[src/rtl/piso_tx.sv]
// piso_tx: parallel-in, serial-out word transmitter.
//
// Accepts a WIDTH-bit word through a load_valid/load_ready handshake and
// shifts it out LSB-first, one bit per clock, framed by sout_valid. A
// registered done pulse follows the last frame bit.
//
// Optional feature macro: PISO_TX_PARITY_EN
//   defined   -> an even-parity bit (XOR of the data bits) follows the data,
//                so each frame carries WIDTH+1 qualified bits.
//   undefined -> each frame carries exactly WIDTH qualified bits.
//
// All outputs are decoded from registered state only, so there is no
// combinational path from any input to any output.

module piso_tx #(
    parameter int WIDTH = 4
) (
    input  logic             clk,
    input  logic             reset,
    input  logic             load_valid,
    output logic             load_ready,
    input  logic [WIDTH-1:0] din,
    output logic             sout,
    output logic             sout_valid,
    output logic             busy,
    output logic             done
);

    // Counter only has to reach WIDTH-1, so $clog2(WIDTH) bits suffice.
    localparam int CW = $clog2(WIDTH);
    localparam logic [CW-1:0] LAST_BIT = CW'(WIDTH - 1);

`ifdef PISO_TX_PARITY_EN
    typedef enum logic [1:0] {
        IDLE   = 2'd0,
        SHIFT  = 2'd1,
        PARITY = 2'd2
    } state_t;
`else
    typedef enum logic [0:0] {
        IDLE  = 1'b0,
        SHIFT = 1'b1
    } state_t;
`endif

    state_t           state;
    state_t           state_next;
    logic [WIDTH-1:0] shreg;
    logic [CW-1:0]    cnt;
    logic             handshake;
    logic             done_next;
`ifdef PISO_TX_PARITY_EN
    logic             parity_q;
`endif

    // State register; reset aborts any frame in progress and returns to IDLE.
    always_ff @(posedge clk) begin
        if (reset) begin
            state <= IDLE;
        end else begin
            state <= state_next;
        end
    end

    // Next-state and output decode; every output depends on registered state only.
    always_comb begin
        state_next = state;
        handshake  = 1'b0;
        done_next  = 1'b0;
        load_ready = 1'b0;
        sout       = 1'b0;
        sout_valid = 1'b0;
        busy       = 1'b0;
        case (state)
            IDLE: begin
                load_ready = 1'b1;
                if (load_valid) begin
                    handshake  = 1'b1;
                    state_next = SHIFT;
                end
            end
            SHIFT: begin
                sout       = shreg[0];
                sout_valid = 1'b1;
                busy       = 1'b1;
                if (cnt == LAST_BIT) begin
`ifdef PISO_TX_PARITY_EN
                    state_next = PARITY;
`else
                    state_next = IDLE;
                    done_next  = 1'b1;
`endif
                end
            end
`ifdef PISO_TX_PARITY_EN
            PARITY: begin
                sout       = parity_q;
                sout_valid = 1'b1;
                busy       = 1'b1;
                state_next = IDLE;
                done_next  = 1'b1;
            end
`endif
            default: begin
                state_next = IDLE;
            end
        endcase
    end

    // Shift register and bit counter: load on handshake, shift right with zero fill while shifting.
    always_ff @(posedge clk) begin
        if (reset) begin
            shreg <= '0;
            cnt   <= '0;
        end else if (handshake) begin
            shreg <= din;
            cnt   <= '0;
        end else if (state == SHIFT) begin
            shreg <= {1'b0, shreg[WIDTH-1:1]};
            cnt   <= cnt + 1'b1;
        end
    end

`ifdef PISO_TX_PARITY_EN
    // Even parity of the captured word, computed once at load time.
    always_ff @(posedge clk) begin
        if (reset) begin
            parity_q <= 1'b0;
        end else if (handshake) begin
            parity_q <= ^din;
        end
    end
`endif

    // Done pulse: set on the edge leaving the last frame-bit state, cleared on the next edge.
    always_ff @(posedge clk) begin
        if (reset) begin
            done <= 1'b0;
        end else begin
            done <= done_next;
        end
    end

endmodule

[config.mk]
export PLATFORM = ihp-sg13g2
export DESIGN_NAME = piso_tx
export DESIGN_NICKNAME = d
export VERILOG_FILES = /design/src/rtl/piso_tx.sv
export SDC_FILE = /design/constraint.sdc
export NUM_CORES = 1
export LEC_CHECK = 0
export BUFFER_PORTS_ARGS = -buffer_cell sg13g2_buf_2
export CAP_MARGIN = 20
export CORE_AREA = 25 25 88 91
export DETAILED_ROUTE_END_ITERATION = 12
export DIE_AREA = 0 0 113 116
export PLACE_DENSITY = 0.47
export SYNTH_ARGS = -nofsm -noshare
export SYNTH_HDL_FRONTEND = slang
export SYNTH_SLANG_ARGS = --single-unit
[constraint.sdc]
create_clock -name clk -period 1.1 [get_ports clk]
set_input_delay 0.165 -clock clk [delete_from_list [all_inputs] [get_ports clk]]
set_output_delay 0.165 -clock clk [all_outputs]
set_load 0.01 [all_outputs]
[ihp-sg13g2_excerpts/config.mk]
# Excerpt of ihp-sg13g2/config.mk
# The design's config.mk overrides what is set with ?=.
export DONT_USE_CELLS += \
sg13g2_lgcp_1 \
sg13g2_sighold \
sg13g2_slgcp_1 \
sg13g2_dfrbp_2
export MIN_ROUTING_LAYER    ?= Metal2
export MAX_ROUTING_LAYER    ?= Metal5
[ihp-sg13g2_excerpts/tech.lef]
# Excerpt of ihp-sg13g2/lef/sg13g2_tech.lef
LAYER Metal1
  TYPE ROUTING ;
  DIRECTION HORIZONTAL ;
  PITCH 0.42 ;
  WIDTH 0.16 ;
END Metal1
LAYER Metal2
  TYPE ROUTING ;
  DIRECTION VERTICAL ;
  PITCH 0.48 ;
  WIDTH 0.20 ;
END Metal2
LAYER Metal3
  TYPE ROUTING ;
  DIRECTION HORIZONTAL ;
  PITCH 0.42 ;
  WIDTH 0.20 ;
END Metal3
LAYER Metal4
  TYPE ROUTING ;
  DIRECTION VERTICAL ;
  PITCH 0.48 ;
  WIDTH 0.20 ;
END Metal4
LAYER Metal5
  TYPE ROUTING ;
  DIRECTION HORIZONTAL ;
  PITCH 0.42 ;
  WIDTH 0.20 ;
END Metal5
# Excerpt of ihp-sg13g2/lef/sg13g2_stdcell.lef
SITE CoreSite
  CLASS CORE ;
  SIZE 0.48 BY 3.78 ;
END CoreSite
[ihp-sg13g2_excerpts/setRC.tcl]
# Excerpt of ihp-sg13g2/setRC.tcl
# kohm/um and pF/um, for estimates until the routed wires are extracted.
set_layer_rc -layer Metal2 -resistance 2.53519E-03 -capacitance 1.69121E-04
set_layer_rc -layer Metal3 -resistance 1.54329E-03 -capacitance 1.82832E-04
set_layer_rc -layer Metal4 -resistance 6.31424E-04 -capacitance 1.66454E-04
set_layer_rc -layer Metal5 -resistance 6.84051E-04 -capacitance 8.57431E-05
set_wire_rc -signal -resistance 2.07259E-03 -capacitance 1.73072E-04
set_wire_rc -clock -resistance 2.48603E-03 -capacitance 1.44812E-04
[ihp-sg13g2_excerpts/cells.lib]
/* An excerpt, not the whole library; the values are those that the flow read. Cells: for some kinds
   of gate, the type with the most instances after synthesis. Some cells of the worst setup path
   after synthesis are included. Some of that path's arcs have their delay table, with only the
   index points near the path's slews and loads. The other tables are samples, cut to their first
   index points. Everything else is left out. */
/* ihp-sg13g2/lib/sg13g2_stdcell_typ_1p20V_25C.lib */
library (sg13g2_stdcell_typ_1p20V_25C) {
  delay_model : table_lookup;
  capacitive_load_unit (1,pf);
  leakage_power_unit : "1pW";
  time_unit : "1ns";
  voltage_unit : "1V";
  input_threshold_pct_fall : 50;
  input_threshold_pct_rise : 50;
  nom_temperature : 25;
  nom_voltage : 1.2;
  output_threshold_pct_fall : 50;
  output_threshold_pct_rise : 50;
  slew_lower_threshold_pct_fall : 20;
  slew_lower_threshold_pct_rise : 20;
  slew_upper_threshold_pct_fall : 80;
  slew_upper_threshold_pct_rise : 80;
  operating_conditions (sg13g2_stdcell_typ_1p20V_25C) {
    process : 1;
    temperature : 25;
    voltage : 1.2;
  }
  lu_table_template (TIMING_DELAY_7x7ds1) {
    variable_1 : input_net_transition;
    variable_2 : total_output_net_capacitance;
  }
  power_lut_template (passive_POWER_7x1ds1) {
    variable_1 : input_transition_time;
  }
  cell (sg13g2_a21oi_1) {
    area : 9.072;
    cell_leakage_power : 114.477;
    pin (Y) {
      direction : "output";
      function : "!((A1*A2)+B1)";
    }
    pin (A1) {
      direction : "input";
      capacitance : 0.00301392;
      rise_capacitance : 0.00298592;
      fall_capacitance : 0.00304192;
    }
    pin (A2) {
      direction : "input";
      capacitance : 0.00304949;
      rise_capacitance : 0.00309582;
      fall_capacitance : 0.00300316;
    }
    pin (B1) {
      direction : "input";
      capacitance : 0.00287829;
      rise_capacitance : 0.0029488;
      fall_capacitance : 0.00280779;
    }
  }
  cell (sg13g2_and2_1) {
    area : 9.072;
    pin (X) {
      direction : "output";
      function : "(A*B)";
      timing () {
        related_pin : "A";
        timing_sense : positive_unate;
        timing_type : combinational;
        cell_fall (TIMING_DELAY_7x7ds1) {
          index_1 ("0.0186, 0.0966, 0.174");
          index_2 ("0.001, 0.0234, 0.039");
          values ( \
            "0.0563805, 0.112298, 0.147222", \
            "0.0899375, 0.147249, 0.182314", \
            "0.110853, 0.169767, 0.205039" \
          );
        }
      }
    }
    pin (A) {
      direction : "input";
      capacitance : 0.00254256;
      rise_capacitance : 0.00254437;
      fall_capacitance : 0.00254074;
    }
    pin (B) {
      direction : "input";
      capacitance : 0.00253612;
      rise_capacitance : 0.0025895;
      fall_capacitance : 0.00248274;
    }
  }
  cell (sg13g2_buf_8) {
    area : 23.5872;
    pin (X) {
      direction : "output";
      function : "A";
      timing () {
        related_pin : "A";
        timing_sense : positive_unate;
        timing_type : combinational;
        cell_rise (TIMING_DELAY_7x7ds1) {
          index_1 ("0.0186, 0.0966, 0.174, 0.3294");
          index_2 ("0.001, 0.1872");
          values ( \
            "0.0558704, 0.128711", \
            "0.0936785, 0.167695", \
            "0.118276, 0.194256", \
            "0.153844, 0.234287" \
          );
        }
      }
    }
    pin (A) {
      direction : "input";
      capacitance : 0.00856578;
      rise_capacitance : 0.00870885;
      fall_capacitance : 0.00842272;
    }
  }
  cell (sg13g2_dfrbpq_1) {
    area : 48.9888;
    cell_leakage_power : 510.516;
    pin (Q) {
      direction : "output";
      function : "IQ";
      timing () {
        related_pin : "CLK";
        timing_sense : non_unate;
        timing_type : rising_edge;
        cell_rise (TIMING_DELAY_7x7ds1) {
          index_1 ("0.0186, 0.0966");
          index_2 ("0.001, 0.0234, 0.039, 0.0648");
          values ( \
            "0.156312, 0.221556, 0.264872, 0.336742", \
            "0.193883, 0.259702, 0.303134, 0.374646" \
          );
        }
      }
    }
    pin (CLK) {
      direction : "input";
      capacitance : 0.00276968;
      rise_capacitance : 0.00296935;
      fall_capacitance : 0.00253673;
      internal_power () {
        rise_power (passive_POWER_7x1ds1) {
          index_1 ("0.0186, 0.0966, 0.174");
          values ( \
            "0.0110468, 0.0106605, 0.0106869" \
          );
        }
      }
    }
    pin (D) {
      direction : "input";
      capacitance : 0.00141962;
      rise_capacitance : 0.00140953;
      fall_capacitance : 0.00142972;
    }
    pin (RESET_B) {
      direction : "input";
      capacitance : 0.00508666;
      rise_capacitance : 0.00509659;
      fall_capacitance : 0.00507838;
    }
    ff (IQ,IQN) {
      clear : "RESET_B'";
      clocked_on : "CLK";
      next_state : "D";
    }
  }
  cell (sg13g2_mux2_1) {
    area : 18.144;
    cell_leakage_power : 246.339;
    pin (X) {
      direction : "output";
      function : "(!S*A0)+(S*A1)";
    }
    pin (A0) {
      direction : "input";
      capacitance : 0.00278055;
      rise_capacitance : 0.00282301;
      fall_capacitance : 0.00273808;
    }
    pin (A1) {
      direction : "input";
      capacitance : 0.00288461;
      rise_capacitance : 0.0029269;
      fall_capacitance : 0.00284232;
    }
    pin (S) {
      direction : "input";
      capacitance : 0.00505031;
      rise_capacitance : 0.00509659;
      fall_capacitance : 0.00500403;
    }
  }
  cell (sg13g2_nand2b_1) {
    area : 9.072;
    cell_leakage_power : 128.618;
    pin (Y) {
      direction : "output";
      function : "!(!A_N*B)";
    }
    pin (A_N) {
      direction : "input";
      capacitance : 0.00224218;
      rise_capacitance : 0.0022721;
      fall_capacitance : 0.00221226;
    }
    pin (B) {
      direction : "input";
      capacitance : 0.00302537;
      rise_capacitance : 0.00314371;
      fall_capacitance : 0.00290704;
    }
  }
  cell (sg13g2_nand3_1) {
    area : 9.072;
    pin (Y) {
      direction : "output";
      function : "!(A*B*C)";
      timing () {
        related_pin : "B";
        timing_sense : negative_unate;
        timing_type : combinational;
        cell_fall (TIMING_DELAY_7x7ds1) {
          index_1 ("0.0186, 0.0966");
          index_2 ("0.001, 0.0234, 0.039");
          values ( \
            "0.0533148, 0.188643, 0.281644", \
            "0.0793009, 0.223065, 0.316535" \
          );
        }
      }
    }
    pin (A) {
      direction : "input";
      capacitance : 0.00287977;
      rise_capacitance : 0.00291574;
      fall_capacitance : 0.0028438;
    }
    pin (B) {
      direction : "input";
      capacitance : 0.00300949;
      rise_capacitance : 0.00311491;
      fall_capacitance : 0.00290407;
    }
    pin (C) {
      direction : "input";
      capacitance : 0.00297917;
      rise_capacitance : 0.00310025;
      fall_capacitance : 0.00285809;
    }
  }
  cell (sg13g2_nor2_1) {
    area : 7.2576;
    cell_leakage_power : 82.9235;
    pin (Y) {
      direction : "output";
      function : "!(A+B)";
    }
    pin (A) {
      direction : "input";
      capacitance : 0.00304068;
      rise_capacitance : 0.00301218;
      fall_capacitance : 0.00306918;
    }
    pin (B) {
      direction : "input";
      capacitance : 0.00291906;
      rise_capacitance : 0.00299277;
      fall_capacitance : 0.00284534;
    }
  }
}
Word level (Yosys, flattened, before mapping) --
Cells that the tools add are included. W data, S select, Z words.
Word-level totals: register bits after elaboration 8, input port bits 7, output and inout bits 5
Cells by class: bitwise operators 1, equal/unequal tests 1, mux-type cells 10, reduce and logical (&&, ||, !) cells 3, add/subtract/negate cells 1
Operators by type and width (count):
- $mux W4 | 2
- $mux W1 | 7
- $reduce_or A2 Y1 | 2
- $add A2 B1 Y2 const B | 1
- $eq A2 B2 Y1 const B | 1
- $pmux W1 S2 | 1
- $reduce_bool A2 Y1 | 1
- $not A1 Y1 | 1

Logic depth before layout (Yosys ltp) --
word-level depth 3, depth in mapped cells 4, gate-level depth less buffers 3

Worst setup path after synthesis --
Ideal clock, no wire load.
path type reg-to-reg, from reg state, to reg state, arrival time 514 ps, setup slack 469 ps, setup time 117 ps, cell stages (with the launch flop) 4, period minus slack after synthesis 631 ps, path through dfrbpq_1 -> buf_8 -> nand3_1 -> and2_1
Between the ends: word-level cells in the longest chain between the ends 2
RTL lines:
- from (decl) | RTL line 46 | state_t state;
- from (signal assigned) | RTL line 61 | state <= state_next;
- $not A1 Y1
- $pmux W1 S2 * | RTL line 74 | case (state)
Mark *: on every way between the ends. The rest lies on a longest branch, timed or not. A chain may end at the register's enable or synchronous reset.

Worst setup path in the final report --
from reg state, to out sout
Between the ends: word-level cells in the longest chain between the ends 1
RTL lines:
- $mux W1 | RTL line 74
- to (decl) | RTL line 23 | output logic sout,
Every way passes these cells.

Use of the excerpt's cells after synthesis --
Instances and area:
- dfrbpq_1 | count 8, area 391.9 um^2
- nor2_1 | count 7, area 50.8 um^2
- nand2b_1 | count 4, area 36.3 um^2
- mux2_1 | count 3, area 54.4 um^2
- a21oi_1 | count 3, area 27.2 um^2
- and2_1 | count 3, area 27.2 um^2
- buf_8 | count 1, area 23.6 um^2
- nand3_1 | count 1, area 9.1 um^2
- other types (8) | count 10, area 85.3 um^2
- total | count 40, area 705.8 um^2

Cell delays on the worst setup path before layout --
Ideal clock, no wire load.
Start of the path: path type reg-to-reg, clock arrival at the launching flip-flop 0.0000 ns
Arcs:
- dfrbpq_1 | arc CLK to Q, edges rise to rise, slew at the input 0.0000 ns, load 0.0301 pF, arc delay 0.2312 ns, arrival at the output 0.2312 ns
- buf_8 | arc A to X, edges rise to rise, slew at the input 0.1301 ns, load 0.0314 pF, arc delay 0.1166 ns, arrival at the output 0.3477 ns
- nand3_1 | arc B to Y, edges rise to fall, slew at the input 0.0340 ns, load 0.0054 pF, arc delay 0.0853 ns, arrival at the output 0.4330 ns
- and2_1 | arc A to X, edges fall to fall, slew at the input 0.0731 ns, load 0.0014 pF, arc delay 0.0809 ns, arrival at the output 0.5139 ns
End of the path: arrival time 0.5139 ns, data required time 0.9830 ns, setup slack 0.4691 ns

==> metrics.yaml <==
status: "completed"
netlist_area_um2: 706
slew_violations: 0
grt_first_pass_wirelength_mm: 2.05
cts_sinks: 8
powerDensity_mw_per_mm2: 683
fin_area_um2: 867
io_pins: 12
cpMaxStageDelayCell: "dfrbpq_1"
initial_core_util_pct: 17.6
min_period_ns: 0.869
max_freq_mhz: 1150
hold_viol: 0
drive_gt1_share_pct: 23.0
drc: 0
grt_overflow_total: 0
dp_hpwl_mm: 1.03
slew_headroom_pct: 95.5
avgViaCountPerCell: 4.69
routed_wl_mm: 1.23
nWellTaps: 0
critPathBufInv: 2
die_h_um: 116
path_cells: "buf_1 -> and2_1 -> buf_2"
clk_pin_slew_worst_paths_ns: 0.05
numPortBuffers: 11
syn_avg_cell_area_um2: 17.6
critPathMaxStageDelay_ns: 0.23
crit_path_end_kind: "output pin"
cts-root-buf: "buf_2"
avgRoutedWirePerCell_um: 20.2
peakVddDrop_uv: 1480
critPathArrivalTime_ns: 0.70
ctsHoldBuffers: 0
fin_crit_sh_pct: 79.0
cts_buffer_depth: 2
worst_pin_slew_ns: 0.114
numCtsBuffers: 3
synth_warnings: 1
clock_latency_ns: 0.15
die_area_mm2: 0.0131
core_region_area_mm2: 0.00401
cts_resized: 0
skew_ns: 0.00452
critPathRequiredTime_ns: 0.94
dieWidth_um: 113
drv_fanout: 0
totalPowerFinal_uw: 593
n_antenna_cell: 0
yosysSeqAreaShare_pct: 55.5
ff2ff_setup_slack_ns: 0.35
routabilityCongestion: 0.492
grt_setup_unrepaired: "no"
worstHoldPathType: "in -> reg"
ys_types: 16
antenna_found_initial: 0
fp-row-count: 17
start_kind: "flop"
grt_max_degree: 9
postCtsSetupRepairBufs: 0
cts_max_level: 1
first_global_vias: 326
track_usage_pct: 1.57
cap_viol_max_count: 0
num_vias: 286
ant_nets: 0
synth_cells: 40
num-nets-final: 70
finalSetupViolCount: 0
tns_ns: 0
area_growth_pct: 22.9
critPathKind: "reg -> out"
worstPathMaxFanout: 6
place_area_um2: 840
tritoncts: "done"
cp_top_family: "flip-flops"
dr.first_iter.drc_count: 13
ys_ff_latch: 8
total_leakage_power_uw: 0.195
first_pass_iters: 2
-- worst reg2reg max path: stages (launching register included) --
cell,delay [ns]
dfrbpq_1,0.21
buf_1,0.13
nor2_1,0.12
nand3b_1,0.10
and2_1,0.08
-- stage by stage --
step / util, % / cells / hold WS (ns) / setup WS, ns
floorplan: - / 47 / 0.218 / 0.469
global placement: 21.0 / 58 / 0.305 / 0.383
detailed placement: 21.0 / 58 / 0.307 / 0.351
CTS: 21.6 / 61 / 0.187 / 0.202
global route: 21.6 / 61 / 0.195 / 0.154
finish: 21.6 / 61 / 0.188 / 0.231
-- path summary, 6_finish.rpt --
| path | startpoint | cells past startpoint | endpoint |
|---|---|---|---|
| worst max-delay path | state | 3 | sout |
| worst min-delay path | reset | 2 | shreg[2] |
| worst max register to register | state | 4 | cnt[1] |
| worst min register to register | cnt[1] | 2 | done |
-- registers in the layout, summed over array words and instances (netlist names) --
signal and cells:
cnt 2, done 1, shreg 4, state 1
-- final cells by class --
| class | instances | area (µm²) |
|---|---|---|
| clock buffers | 3 | 27.2 |
| fillers | 301 | 3140 |
| inverters | 1 | 5.44 |
| multi-input cells | 28 | 270 |
| flip-flops and latches | 8 | 392 |
| tie cells | 8 | 58.1 |
| repair buffers | 13 | 114 |
-- cells in the mapped netlist --
| library cell | number | area [µm²] |
|---|---|---|
| nor2_1 | 7 | 50.8 |
| nand3_1 | 1 | 9.07 |
| and2_1 | 3 | 27.2 |
| tiehi | 1 | 7.26 |
| nor2b_1 | 1 | 9.07 |
| buf_1 | 1 | 7.26 |
| nand2_1 | 1 | 7.26 |
| nand3b_1 | 1 | 12.7 |
| mux2_1 | 3 | 54.4 |
| o21ai_1 | 3 | 27.2 |
| nor3_1 | 1 | 9.07 |
| dfrbpq_1 | 8 | 392 |
| a21oi_1 | 3 | 27.2 |
| inv_1 | 1 | 5.44 |
| nand2b_1 | 4 | 36.3 |
| buf_8 | 1 | 23.6 |
-- power by group --
group          internal [µW]  switching, µW
logic                   30.0           27.0
clock network           54.0           63.8
registers                411           6.31
total                    495           97.1
-- cell usage in the layout (no fill, tap or decap) --
master	netlist	final
and2_1	3	3
nand3b_1	1	1
nand2_1	1	1
o21ai_1	3	3
buf_1	1	2
dfrbpq_1	8	8
nor3_1	1	1
a21oi_1	3	3
nand3_1	1	1
nor2_1	7	7
inv_1	1	1
nor2b_1	1	1
nand2b_1	4	4
mux2_1	3	3
buf_2	0	14
tiehi	1	8
-- cells by family (layout without fill, tap and decap cells) --
family                 Yosys count  after routing  share of synthesized area [%]
buffers and inverters            3             17                           5.14
other                            1              8                           1.03
AND/OR/NAND/NOR                 19             19                           22.9
AO/OA/AOI/OAI                    6              6                           7.71
multiplexers                     3              3                           7.71
flip-flops                       8              8                           55.5
-- routing by layer --
| metal | vias to the layer above | wire length, µm | global-route usage [%] |
|---|---|---|---|
| Metal1 | 170 | - | - |
| Metal2 | 114 | 745 | 4.32 |
| Metal4 | 0 | 2 | 0 |
| Metal5 | - | 0 | 0 |
| Metal3 | 2 | 484 | 2.18 |
(Power assumes the default switching activity.)
